File: config.mk
export PLATFORM = ihp-sg13g2
export DESIGN_NAME = adder_nibble_seq
export DESIGN_NICKNAME = d
export VERILOG_FILES = /design/src/rtl/adder_nibble_seq.sv
export SDC_FILE = /design/constraint.sdc
export NUM_CORES = 1
export LEC_CHECK = 0
export BUFFER_PORTS_ARGS = -buffer_cell sg13g2_buf_2
export CAP_MARGIN = 25
export CORE_MARGIN = 20
export CORE_UTILIZATION = 45
export DETAILED_ROUTE_END_ITERATION = 6
export MAX_ROUTING_LAYER = Metal4
export PLACE_DENSITY = 0.7
export SYNTH_ARGS = -nofsm -noshare
export SYNTH_HDL_FRONTEND = slang
export SYNTH_SLANG_ARGS = --single-unit
File: constraint.sdc
create_clock -name CLK -period 3.7 [get_ports CLK]
set_input_delay 0.37 -clock CLK [delete_from_list [all_inputs] [get_ports CLK]]
set_output_delay 0.37 -clock CLK [all_outputs]
set_load 0.005 [all_outputs]
File: src/rtl/adder_nibble_seq.sv
// Wide adder that time-multiplexes one external 4-bit ripple adder, one nibble per clock, LSB first.
// Optional ADDER_NIBBLE_SEQ_SUB_EN adds a SUB input giving OPA - OPB via ~OPB and carry-in 1.
module adder_nibble_seq #(
  parameter int NIBBLES = 4,
  localparam int W = 4 * NIBBLES,
  localparam int IW = $clog2(NIBBLES)
) (
  input  logic         CLK,
  input  logic         RST,
  input  logic         START,
  input  logic [W-1:0] OPA,
  input  logic [W-1:0] OPB,
  input  logic         CIN,
`ifdef ADDER_NIBBLE_SEQ_SUB_EN
  input  logic         SUB,
`endif
  output logic [W-1:0] SUM,
  output logic         COUT,
  output logic         BUSY,
  output logic         DONE,
  output logic [3:0]   ADD_A,
  output logic [3:0]   ADD_B,
  output logic         ADD_C0,
  input  logic [3:0]   ADD_F,
  input  logic         ADD_C4
);

  typedef enum logic {IDLE, RUN} state_t;

  localparam logic [IW-1:0] LAST = IW'(NIBBLES - 1);

  state_t        state, state_nx;
  logic [W-1:0]  opa_q, opb_q;
  logic [W-5:0]  acc_q;
  logic [IW-1:0] idx_q;
  logic          carry_q;
  logic [W-1:0]  sum_q;
  logic          cout_q, busy_q, done_q;
  logic          sub_q;
  logic          carry_init;

`ifdef ADDER_NIBBLE_SEQ_SUB_EN
  always_ff @(posedge CLK or posedge RST) begin
    if (RST) sub_q <= 1'b0;
    else if (state == IDLE && START) sub_q <= SUB;
  end
  // Subtraction forces carry-in to 1 so that ~OPB + 1 forms the two's complement.
  assign carry_init = SUB ? 1'b1 : CIN;
`else
  assign sub_q      = 1'b0;
  assign carry_init = CIN;
`endif

  always_ff @(posedge CLK or posedge RST) begin
    if (RST) state <= IDLE;
    else     state <= state_nx;
  end

  always_comb begin
    state_nx = state;
    ADD_A    = 4'h0;
    ADD_B    = 4'h0;
    ADD_C0   = 1'b0;
    case (state)
      IDLE: begin
        if (START) state_nx = RUN;
      end
      RUN: begin
        ADD_A  = opa_q[4*int'(idx_q) +: 4];
        ADD_B  = opb_q[4*int'(idx_q) +: 4] ^ {4{sub_q}};
        ADD_C0 = carry_q;
        if (idx_q == LAST) state_nx = IDLE;
      end
      default: state_nx = IDLE;
    endcase
  end

  always_ff @(posedge CLK or posedge RST) begin
    if (RST) begin
      opa_q   <= '0;
      opb_q   <= '0;
      acc_q   <= '0;
      idx_q   <= '0;
      carry_q <= 1'b0;
      sum_q   <= '0;
      cout_q  <= 1'b0;
      busy_q  <= 1'b0;
      done_q  <= 1'b0;
    end else begin
      done_q <= 1'b0;
      case (state)
        IDLE: begin
          if (START) begin
            opa_q   <= OPA;
            opb_q   <= OPB;
            carry_q <= carry_init;
            idx_q   <= '0;
            busy_q  <= 1'b1;
          end
        end
        RUN: begin
          carry_q <= ADD_C4;
          if (idx_q == LAST) begin
            // Top nibble goes straight to SUM; acc only ever holds the lower slices.
            sum_q  <= {ADD_F, acc_q};
            cout_q <= ADD_C4;
            done_q <= 1'b1;
            busy_q <= 1'b0;
          end else begin
            acc_q[4*int'(idx_q) +: 4] <= ADD_F;
            idx_q <= idx_q + 1'b1;
          end
        end
        default: ;
      endcase
    end
  end

  assign SUM  = sum_q;
  assign COUT = cout_q;
  assign BUSY = busy_q;
  assign DONE = done_q;

endmodule

==> results.tsv, run 1 <==
metric	value	unit
grt_start_max_net_pins	17	
placement_rows	27	
postSynthCellCount	176	
drc_errors_left	0	
worst_ir_drop_vdd	6.05	mV
worst-endpoint-arrival	1.45	ns
vias_per_cell	5.71	
cts_hold_buffers	0	
worst_case_clock_skew	0.00687	ns
leakagePower	339	nW
synth-seq-area-share	64.0	%
post_layout_nonfiller_instances	284	
clk_transition_reported_paths	0.03	ns
post-synth-top-area-fraction	64.0	%
postSynthRegisterBits	67	
final.period_utilization	49.2	%
pin_count	69	
timing.critical_path.from	idx_q[0]	
failed_checks	fanout limit	
synthesis.area_per_instance	29.1	sq um
final_routed_wire_length_divided_by_cell_count	29.9	um
number_of_setup_buffers_added_after_cts	0	
synth_fp_nets	217	
final-setup-viol-count	0	
gp_routability_congestion	0.677	
die_height	147	um
finalHoldViolations	0	
worstPathMaxFanout	8	
port_buffers	68	
r2r-start	state	
num_antenna_cells	0	
timing.critical_path.required	3.33	ns
timing.critical_path.from_type	flip-flop	
tritoncts.num_buffers	17	
max_freq	549	MHz
synth.cell_area	5130	sq um
clk_root_buffer_cell	buf_4	
nets	314	
multiInputGateArea	1640	sq um
ys_top_cells_by_area	dfrbpq_1, mux2_1, mux4_1	
timing.hold.worst.class	input pin to flip-flop	
max_fanout_violation_count	1	
fillCellCount	558	
fp.dieW	147	um
final_layout_size_suffix_gt1_share	30.6	%
worst-slew-pin-transition	0.441	ns
period_needed	1.82	ns
run_status	finished with violations	
placed_cells_incl_taps	254	
power-per-cell-area	467	nW/um^2
fin_total_pwr	2.89	mW
fp.coreArea	10900	sq um
setup.worst_path.end_class	output pin	
post_cts_resized	0	
buffer_depth_of_the_longest_clock_path	2	
area_growth	20.5	%
tritoncts_clock_tree	built	
netlist.top_cell.by_area	dfrbpq_1	
setup-tns-final	0	ns
timing.critical_path.slowest_cell_delay	0.37	ns
max_slew_violation_count	0	
dp_hpwl	6.54	mm
slew_headroom	82.4	%
tapcell.inserted	0	
grt_antenna_before_repair	0	
number_of_nets_with_antenna_violations_after_detailed_routing	0	
dr_total_vias	1622	
cap_viol_max_count	0	
grt_first_pass_wirelength	13.1	mm
number_of_h_tree_levels	4	
timing_worst_setup_path_type	flip-flop to output pin	
gr-usage-all-layers	8.00	%
via_count_of_the_first_global_routing_pass	1869	
drt-total-wl	8.51	mm
clk-insertion-delay-late	0.33	ns
initial_core_util	47.2	%
grt.overflow.total	0	
drt_iter0_markers	72	
synth.distinct_cells	15	
crit_path_cell_trace	buf_1 > mux4_1 > and2_1 > buf_2	
clkSinkCount	67	
die-area	21500	sq um
register_area	3280	sq um
drt-pass1-iter-count	4	
yosys_warnings	1	
rsz_0062_raised_after_global_routing	false	
hold_path.startpoint	ADD_C4	
hold_ws	0.226	ns
worst_path_max_delay_cell	buf_1	
==> report_power, final <==
part / switching [mW] / internal [mW] / total (mW)
clock: 0.201 / 0.336 / 0.537
sequential: 0.134 / 1.48 / 1.62
combinational: 0.241 / 0.491 / 0.732
==> layout by cell type (no fill, tap or decap), types with 3 or more instances in the layout <==
cell type and count:
buf_2 68, and2_1 10, a21oi_1 3, buf_8 16, mux4_1 8, inv_1 19, mux2_1 61, dfrbpq_1 67
buf_1 20, nor2_1 3
==> worst max-delay path: cells and delay by family, from the launching register on <==
family | cells | cell delay, ns
flops | 1 | 0.26
simple gates | 1 | 0.09
mux | 1 | 0.32
buf+inv | 2 | 0.45
==> path summary, 6_finish.rpt <==
kind	end	slack, ns	depth (start not counted)
min in group asynchronous	opa_q[15]	0.39	2
max reg2reg	opb_q[11]	2.40	4
max	ADD_B[3]	1.88	4
min	carry_q	0.23	3
min reg2reg	SUM[1]	0.31	1
max in group asynchronous	acc_q[7]	2.62	5
==> kinds of logic after synthesis <==
| family | after synthesis | synth area share, % |
|---|---|---|
| mux | 69 | 27.5 |
| buf+inv | 16 | 4.03 |
| compound gates | 6 | 1.13 |
| simple gates | 18 | 3.33 |
| flops | 67 | 64.0 |
==> flip-flops by register name (all words and copies together) (netlist names) <==
| register | flops |
|---|---|
| BUSY | 1 |
| COUT | 1 |
| DONE | 1 |
| SUM | 16 |
| acc_q | 12 |
| carry_q | 1 |
| idx_q | 2 |
| opa_q | 16 |
| opb_q | 16 |
| state | 1 |
==> synth_stat cells (all sizes together) <==
master  count
dfrbpq     67
mux2       61
and2       10
buf        10
mux4        8
inv         6
a21oi       3
nor2        3
nand3       2
nor3        2
o21ai       2
a21o        1
nand2       1
==> layer usage <==
| layer | vias up | wire length (um) | global-route usage (%) |
|---|---|---|---|
| Metal1 | 897 | - | - |
| Metal2 | 717 | 4530 | 14.1 |
| Metal3 | 8 | 3950 | 9.48 |
| Metal4 | 0 | 22 | 0 |
| Metal5 | - | 0 | - |
==> cell type report <==
| class | count | area share (%) |
|---|---|---|
| timing repair buffer | 88 | 12.3 |
| multi-input combinational | 93 | 26.5 |
| clock buffer | 17 | 6.34 |
| clock inverter | 13 | 1.15 |
| sequential | 67 | 53.1 |
| inverter | 6 | 0.528 |
==> stage by stage <==
stage                     setup WS (ns)  cell area, sq um  utilization (%)
after global placement             2.17              5720             52.6
after global routing               1.76              6180             56.8
after CTS                          1.85              6180             56.8
final                              1.88              6180             56.8
after floorplan                    1.95              5130                -
after detailed placement           2.15              5720             52.6
(Power assumes the default switching activity.)
==> run 2: changes to the inputs <==
ABC_AREA = 1   (was default)
PLACE_DENSITY = 0.69   (was 0.7)
clock period = 1.8 ns   (was 3.7 ns; I/O delays follow)
==> run 2 against run 1 <==
The flow still finishes with violations (fanout limit). Critical endpoint unchanged. Sequential share of layout area shrank 2.5 points. Clock skew shrank 0.0018 ns. Combinational power increased by 100%. Global-route usage is 0.55 points higher. Via count is 32% higher. Clock power up 110%. Wire length rose by 12%. First-iteration DRC count is 29% higher. Die area increased by 4.0%. Largest cell class unchanged. Register-to-register slack lost 1.8 ns. Power rose by 100%. Sequential cell count did not move.
==> results.tsv, run 2 <==
metric	value	unit	change
run_status	finished with violations		
failed_checks	fanout limit		
number_of_nets_with_antenna_violations_after_detailed_routing	0		unchanged
postSynthCellCount	278		+58%
worst_case_clock_skew	0.00511	ns	-0.00176 ns
synth-seq-area-share	60.6	%	-3.4 points
hold_path_end	carry_q		
post_layout_nonfiller_instances	393		+38%
clk_root_buffer_cell	buf_4		
fp.dieW	150	um	+2.0%
rsz_0062_raised_after_global_routing	false		
leakagePower	354	nW	+4.6%
die_height	150	um	+2.0%
timing.critical_path.required	1.62	ns	-1.71 ns
critical_path.reg2reg.endpoint	SUM[2]		
yosys-top-cells-count	dfrbpq_1, nand2_1, mux2_1, o21ai_1, nand3_1		
num_antenna_cells	0		unchanged
postSynthRegisterBits	67		unchanged
final-setup-viol-count	0		unchanged
pin_count	69		unchanged
preCtsSetupSlack	0.615	ns	-1.53 ns
dr_total_vias	2142		+32%
max_fanout_violation_count	1		unchanged
gr-usage-all-layers	8.55	%	+0.55 points
ys_top_cells_by_area	dfrbpq_1, mux2_1, nand2_1		
post_cts_resized	0		unchanged
cap_viol_max_count	0		unchanged
final.period_utilization	84.2	%	
timing.critical_path.from_type	flip-flop		
buffer_depth_of_the_longest_clock_path	2		unchanged
final_common_cell	buf_2		
port_buffers	68		unchanged
die-area	22400	sq um	+4.0%
finalWorstSetupSlack	0.284	ns	-1.59 ns
finalHoldViolations	0		unchanged
register_area	3280	sq um	unchanged
tritoncts_clock_tree	built		
synth.cell_area	5410	sq um	+5.6%
layout_common_cells	buf_2, dfrbpq_1, nand2_1, inv_1, mux2_1		
synth_top_flop_cell	dfrbpq_1		
hold_depth	3		unchanged
netlist.top_cell.by_area	dfrbpq_1		
nets	423		+35%
setup.worst_path.end_class	output pin		
number_of_h_tree_levels	4		unchanged
fp.coreArea	11600	sq um	+6.5%
cts_hold_buffers	0		unchanged
setup-tns-final	0	ns	unchanged
worst-slew-pin-transition	0.334	ns	-0.107 ns
power-per-cell-area	905	nW/um^2	+94%
area_growth	19.7	%	
drc_errors_left	0		unchanged
tritoncts.num_buffers	17		unchanged
grt.overflow.total	0		unchanged
grt_first_pass_wirelength	14.8	mm	+13%
r2r-start	state		
post-synth-top-area-fraction	60.6	%	-3.4 points
dp_hpwl	7.46	mm	+14%
slew_headroom	86.7	%	+4.2 points
multiInputGateArea	1740	sq um	+6.2%
clkSinkCount	67		unchanged
period_needed	1.52	ns	
drt-pass1-iter-count	4		unchanged
worst_ir_drop_vdd	10.4	mV	+72%
via_count_of_the_first_global_routing_pass	2260		+21%
timing_worst_setup_path_type	flip-flop to output pin		
worst-endpoint-arrival	1.34	ns	-0.11 ns
drt-total-wl	9.55	mm	+12%
initial_core_util	46.7	%	-0.42 points
grt_antenna_before_repair	0		unchanged
hold_path.startpoint	CIN		
r2r_slack	0.60	ns	-1.80 ns
gp_routability_congestion	0.646		-4.6%
placement_rows	28		+3.7%
clk-insertion-delay-late	0.33	ns	about the same
hold_ws	0.0395	ns	-0.187 ns
drt_iter0_markers	93		+29%
fillCellCount	656		+18%
synth.distinct_cells	19		+4
final_routed_wire_length_divided_by_cell_count	24.3	um	-19%
placed_cells_incl_taps	363		+43%
grt_start_max_net_pins	17		unchanged
tapcell.inserted	0		unchanged
synthesis.area_per_instance	19.5	sq um	-33%
max_freq	660	MHz	
worstPathMaxFanout	8		unchanged
number_of_setup_buffers_added_after_cts	0		unchanged
synth_most_common_cell	dfrbpq_1		
rr_worst_depth	4		unchanged
final_layout_size_suffix_gt1_share	23.4	%	-7.2 points
timing.hold.worst.class	input pin to flip-flop		
yosys_warnings	1		unchanged
clk_transition_reported_paths	0.03	ns	about the same
fin_total_pwr	5.87	mW	+100%
vias_per_cell	5.45		-4.6%
max_slew_violation_count	0		unchanged
synth_fp_nets	319		+47%
[run 2: changes by cell type in the layout (fill, tap and decap cells not counted), sizes merged, moves of 2 or more]
cell,delta
mux4,-8
mux2,-29
nand3,+26
nor2b,+8
nor2,+7
o21ai,+27
and2,-10
inv,+19
nor3,-2
buf,+11
nand2,+59
[run 2: cell type report]
type | count | share of cell area, %
inverters | 25 | 2.32
repair buffers | 99 | 13.0
clock inverters | 13 | 1.09
clock buffers | 17 | 6.05
flip-flops and latches | 67 | 50.6
multi-input cells | 172 | 26.9
[run 2: cell families (layout without fill, tap and decap cells)]
kind of cell,Yosys count,in the layout,synth area share [%]
flops,67,67,60.6
buf+inv,39,154,7.21
simple gates,106,106,15.7
compound gates,34,34,5.76
mux,32,32,10.7
[run 2: worst max-delay path, cell delays in order (launching register included)]
cell and delay, ns:
dfrbpq_1 0.24, buf_1 0.17, nor2_2 0.14, buf_1 0.16, nand2_1 0.07, nand2_1 0.05, nor2_1 0.04, nor2b_1 0.06
buf_2 0.09
[run 2: layer usage]
metal / track usage [%] / wire [um]
Metal2: 15.7 / 5190
Metal3: 9.62 / 4170
Metal4: 0 / 196
Metal5: - / 0
[run 2: how the worst max path moves through the flow]
stage / start / end / slack [ns] / cells past startpoint
detailed placement: state / SUM[14] / 0.61 / 4
CTS: idx_q[0] / ADD_B[3] / 0.26 / 8
finish: idx_q[0] / ADD_B[3] / 0.28 / 8
global route: idx_q[0] / ADD_B[1] / 0.19 / 8
floorplan: RST / BUSY / 0.24 / 1
global placement: state / SUM[1] / 0.61 / 4
[run 2: through the flow]
step           cell area (sq um)  utilization (%)
3_3_place_gp                6020             52.0
2_1_floorplan               5410                -
3_5_place_dp                6020             52.0
5_1_grt                     6480             56.0
4_1_cts                     6480             56.0
6_report                    6480             56.0
[run 2: power by group]
part	total, mW	internal, mW	switching, mW
combinational	1.48	0.744	0.735
clock	1.11	0.690	0.420
sequential	3.28	3.02	0.262
total	5.87	4.45	1.42
==> run 3: changes to the inputs <==
ABC_AREA = 0   (was 1)
PLACE_DENSITY = 0.7   (was 0.69)
clock period = 1.56 ns   (was 1.8 ns; I/O delays follow)
==> run 3 against run 2 <==
The run still ends with fanout limit unresolved. Power rose by 17%. Hold slack worse by 0.025 ns. Die area shrank 3.9%. Utilization rose by 3.8 points. Critical endpoint unchanged. Largest cell class unchanged.
==> results.tsv, run 3 (synthesis results as in run 1) <==
metric	value	unit	change
placement_rows	27		-3.6%
r2r_slack	0.45	ns	-0.15 ns
final_routed_wire_length_divided_by_cell_count	28.0	um	+15%
drt-pass1-iter-count	4		unchanged
timing.critical_path.from	idx_q[0]		
fp.dieW	147	um	-2.0%
via_count_of_the_first_global_routing_pass	1796		-21%
dp_hpwl	6.44	mm	-14%
fillCellCount	527		-20%
timing.critical_path.from_type	flip-flop		
timing.hold.worst.class	input pin to flip-flop		
rsz_0062_raised_after_global_routing	false		
max_slew_violation_count	0		unchanged
run_status	finished with violations		
worst_case_clock_skew	0.00239	ns	-0.00272 ns
pin_count	69		unchanged
fp.coreArea	10900	sq um	-6.1%
fin_total_pwr	6.87	mW	+17%
buffer_depth_of_the_longest_clock_path	2		unchanged
timing_worst_setup_path_type	flip-flop to output pin		
period_needed	1.42	ns	
critical_path.reg2reg.endpoint	opb_q[14]		
grt.overflow.total	0		unchanged
clk-insertion-delay-late	0.33	ns	about the same
grt_first_pass_wirelength	12.4	mm	-16%
power-per-cell-area	1060	nW/um^2	+17%
hold_path.startpoint	ADD_C4		
number_of_nets_with_antenna_violations_after_detailed_routing	0		unchanged
final-setup-viol-count	0		unchanged
gr-usage-all-layers	7.55	%	-1.0 points
clk_root_buffer_cell	buf_4		
slew_headroom	87.4	%	+0.78 points
tritoncts_clock_tree	built		
dr_total_vias	1637		-24%
tritoncts.num_buffers	17		unchanged
grt_antenna_before_repair	0		unchanged
final_layout_size_suffix_gt1_share	29.5	%	+6.1 points
clk_transition_reported_paths	0.03	ns	about the same
num_antenna_cells	0		unchanged
tapcell.inserted	0		unchanged
drt_iter0_markers	59		-37%
leakagePower	328	nW	-7.5%
die_height	147	um	-2.0%
area_growth	26.7	%	
max_freq	703	MHz	
initial_core_util	47.2	%	+0.42 points
port_buffers	68		unchanged
timing.critical_path.required	1.40	ns	-0.22 ns
hold_path_end	carry_q		
gp_routability_congestion	0.663		+2.7%
cap_viol_max_count	0		unchanged
final.period_utilization	91.2	%	
final_common_cell	buf_2		
worstPathMaxFanout	8		unchanged
drc_errors_left	0		unchanged
worst-slew-pin-transition	0.315	ns	-0.0196 ns
hold_depth	3		unchanged
worst_ir_drop_vdd	11.5	mV	+10%
layout_common_cells	buf_2, dfrbpq_1, mux2_1, buf_1, inv_1		
rr_worst_depth	3		-1
finalHoldViolations	0		unchanged
grt_start_max_net_pins	17		unchanged
worst-endpoint-arrival	1.27	ns	-0.07 ns
setup-tns-final	0	ns	unchanged
clkSinkCount	67		unchanged
drt-total-wl	8.53	mm	-11%
r2r-start	state		
failed_checks	fanout limit		
die-area	21500	sq um	-3.9%
max_fanout_violation_count	1		unchanged
nets	335		-21%
setup.worst_path.end_class	output pin		
vias_per_cell	5.37		-1.5%
number_of_h_tree_levels	4		unchanged
==> run 3: changes by cell type in the layout (fill, tap and decap cells not counted), sizes merged, moves of 8 or more <==
cell,previous run,this run
mux2,32,61
o21ai,29,2
inv,38,19
nand3,28,2
and2,0,10
nand2,60,1
dlygate4sd3,0,17
nor2b,8,0
mux4,0,8
==> run 3: area by class of cell <==
class                   instances  area, sq um  share of cell area, %
flip-flops and latches         67         3280                   50.5
clock buffers                  17          392                   6.03
clock inverters                13         70.8                   1.09
inverters                       6         32.7                  0.503
multi-input cells              93         1640                   25.2
repair buffers                109         1080                   16.6
==> run 3: power by group <==
group / switching, mW / total, mW / internal (mW)
sequential: 0.306 / 3.82 / 3.52
clock: 0.461 / 1.26 / 0.796
combinational: 0.582 / 1.79 / 1.21
total: 1.35 / 6.87 / 5.52
==> run 3: per-layer routing <==
layer / routed length (um) / global-route usage, %
Metal3: 3920 / 9.43
Metal2: 4600 / 12.6
Metal5: 0 / -
Metal4: 10 / 0
==> run 3: how the worst max path moves through the flow <==
stage / end / slack, ns / depth (start not counted)
finish: ADD_B[3] / 0.14 / 4
detailed placement: opa_q[5] / 0.42 / 5
floorplan: BUSY / 0.03 / 1
global route: ADD_B[3] / 0.05 / 4
global placement: ADD_B[1] / 0.46 / 4
CTS: ADD_B[3] / 0.11 / 4
==> run 3: critical path: stages, from the launching register on <==
cell      delay (ns)
dfrbpq_1        0.26
buf_2           0.25
mux4_1          0.28
and2_1          0.08
buf_2           0.08
==> run 3: repair_timing <==
action	CTS	global route
gates resized for setup	0	0
setup buffers	0	0
hold buffers	0	17
endpoints found under the hold margin	0	17
==> run 3: metrics by stage <==
step	hold slack, ns	instances	setup slack, ns	util (%)	area (sq um)
2_1_floorplan	0.255	176	0.0252	-	5130
3_3_place_gp	0.305	258	0.455	52.9	5760
3_5_place_dp	0.308	258	0.420	52.9	5760
4_1_cts	0.00320	288	0.113	57.2	6220
5_1_grt	0.000716	305	0.0486	59.7	6500
6_report	0.0140	305	0.137	59.7	6500
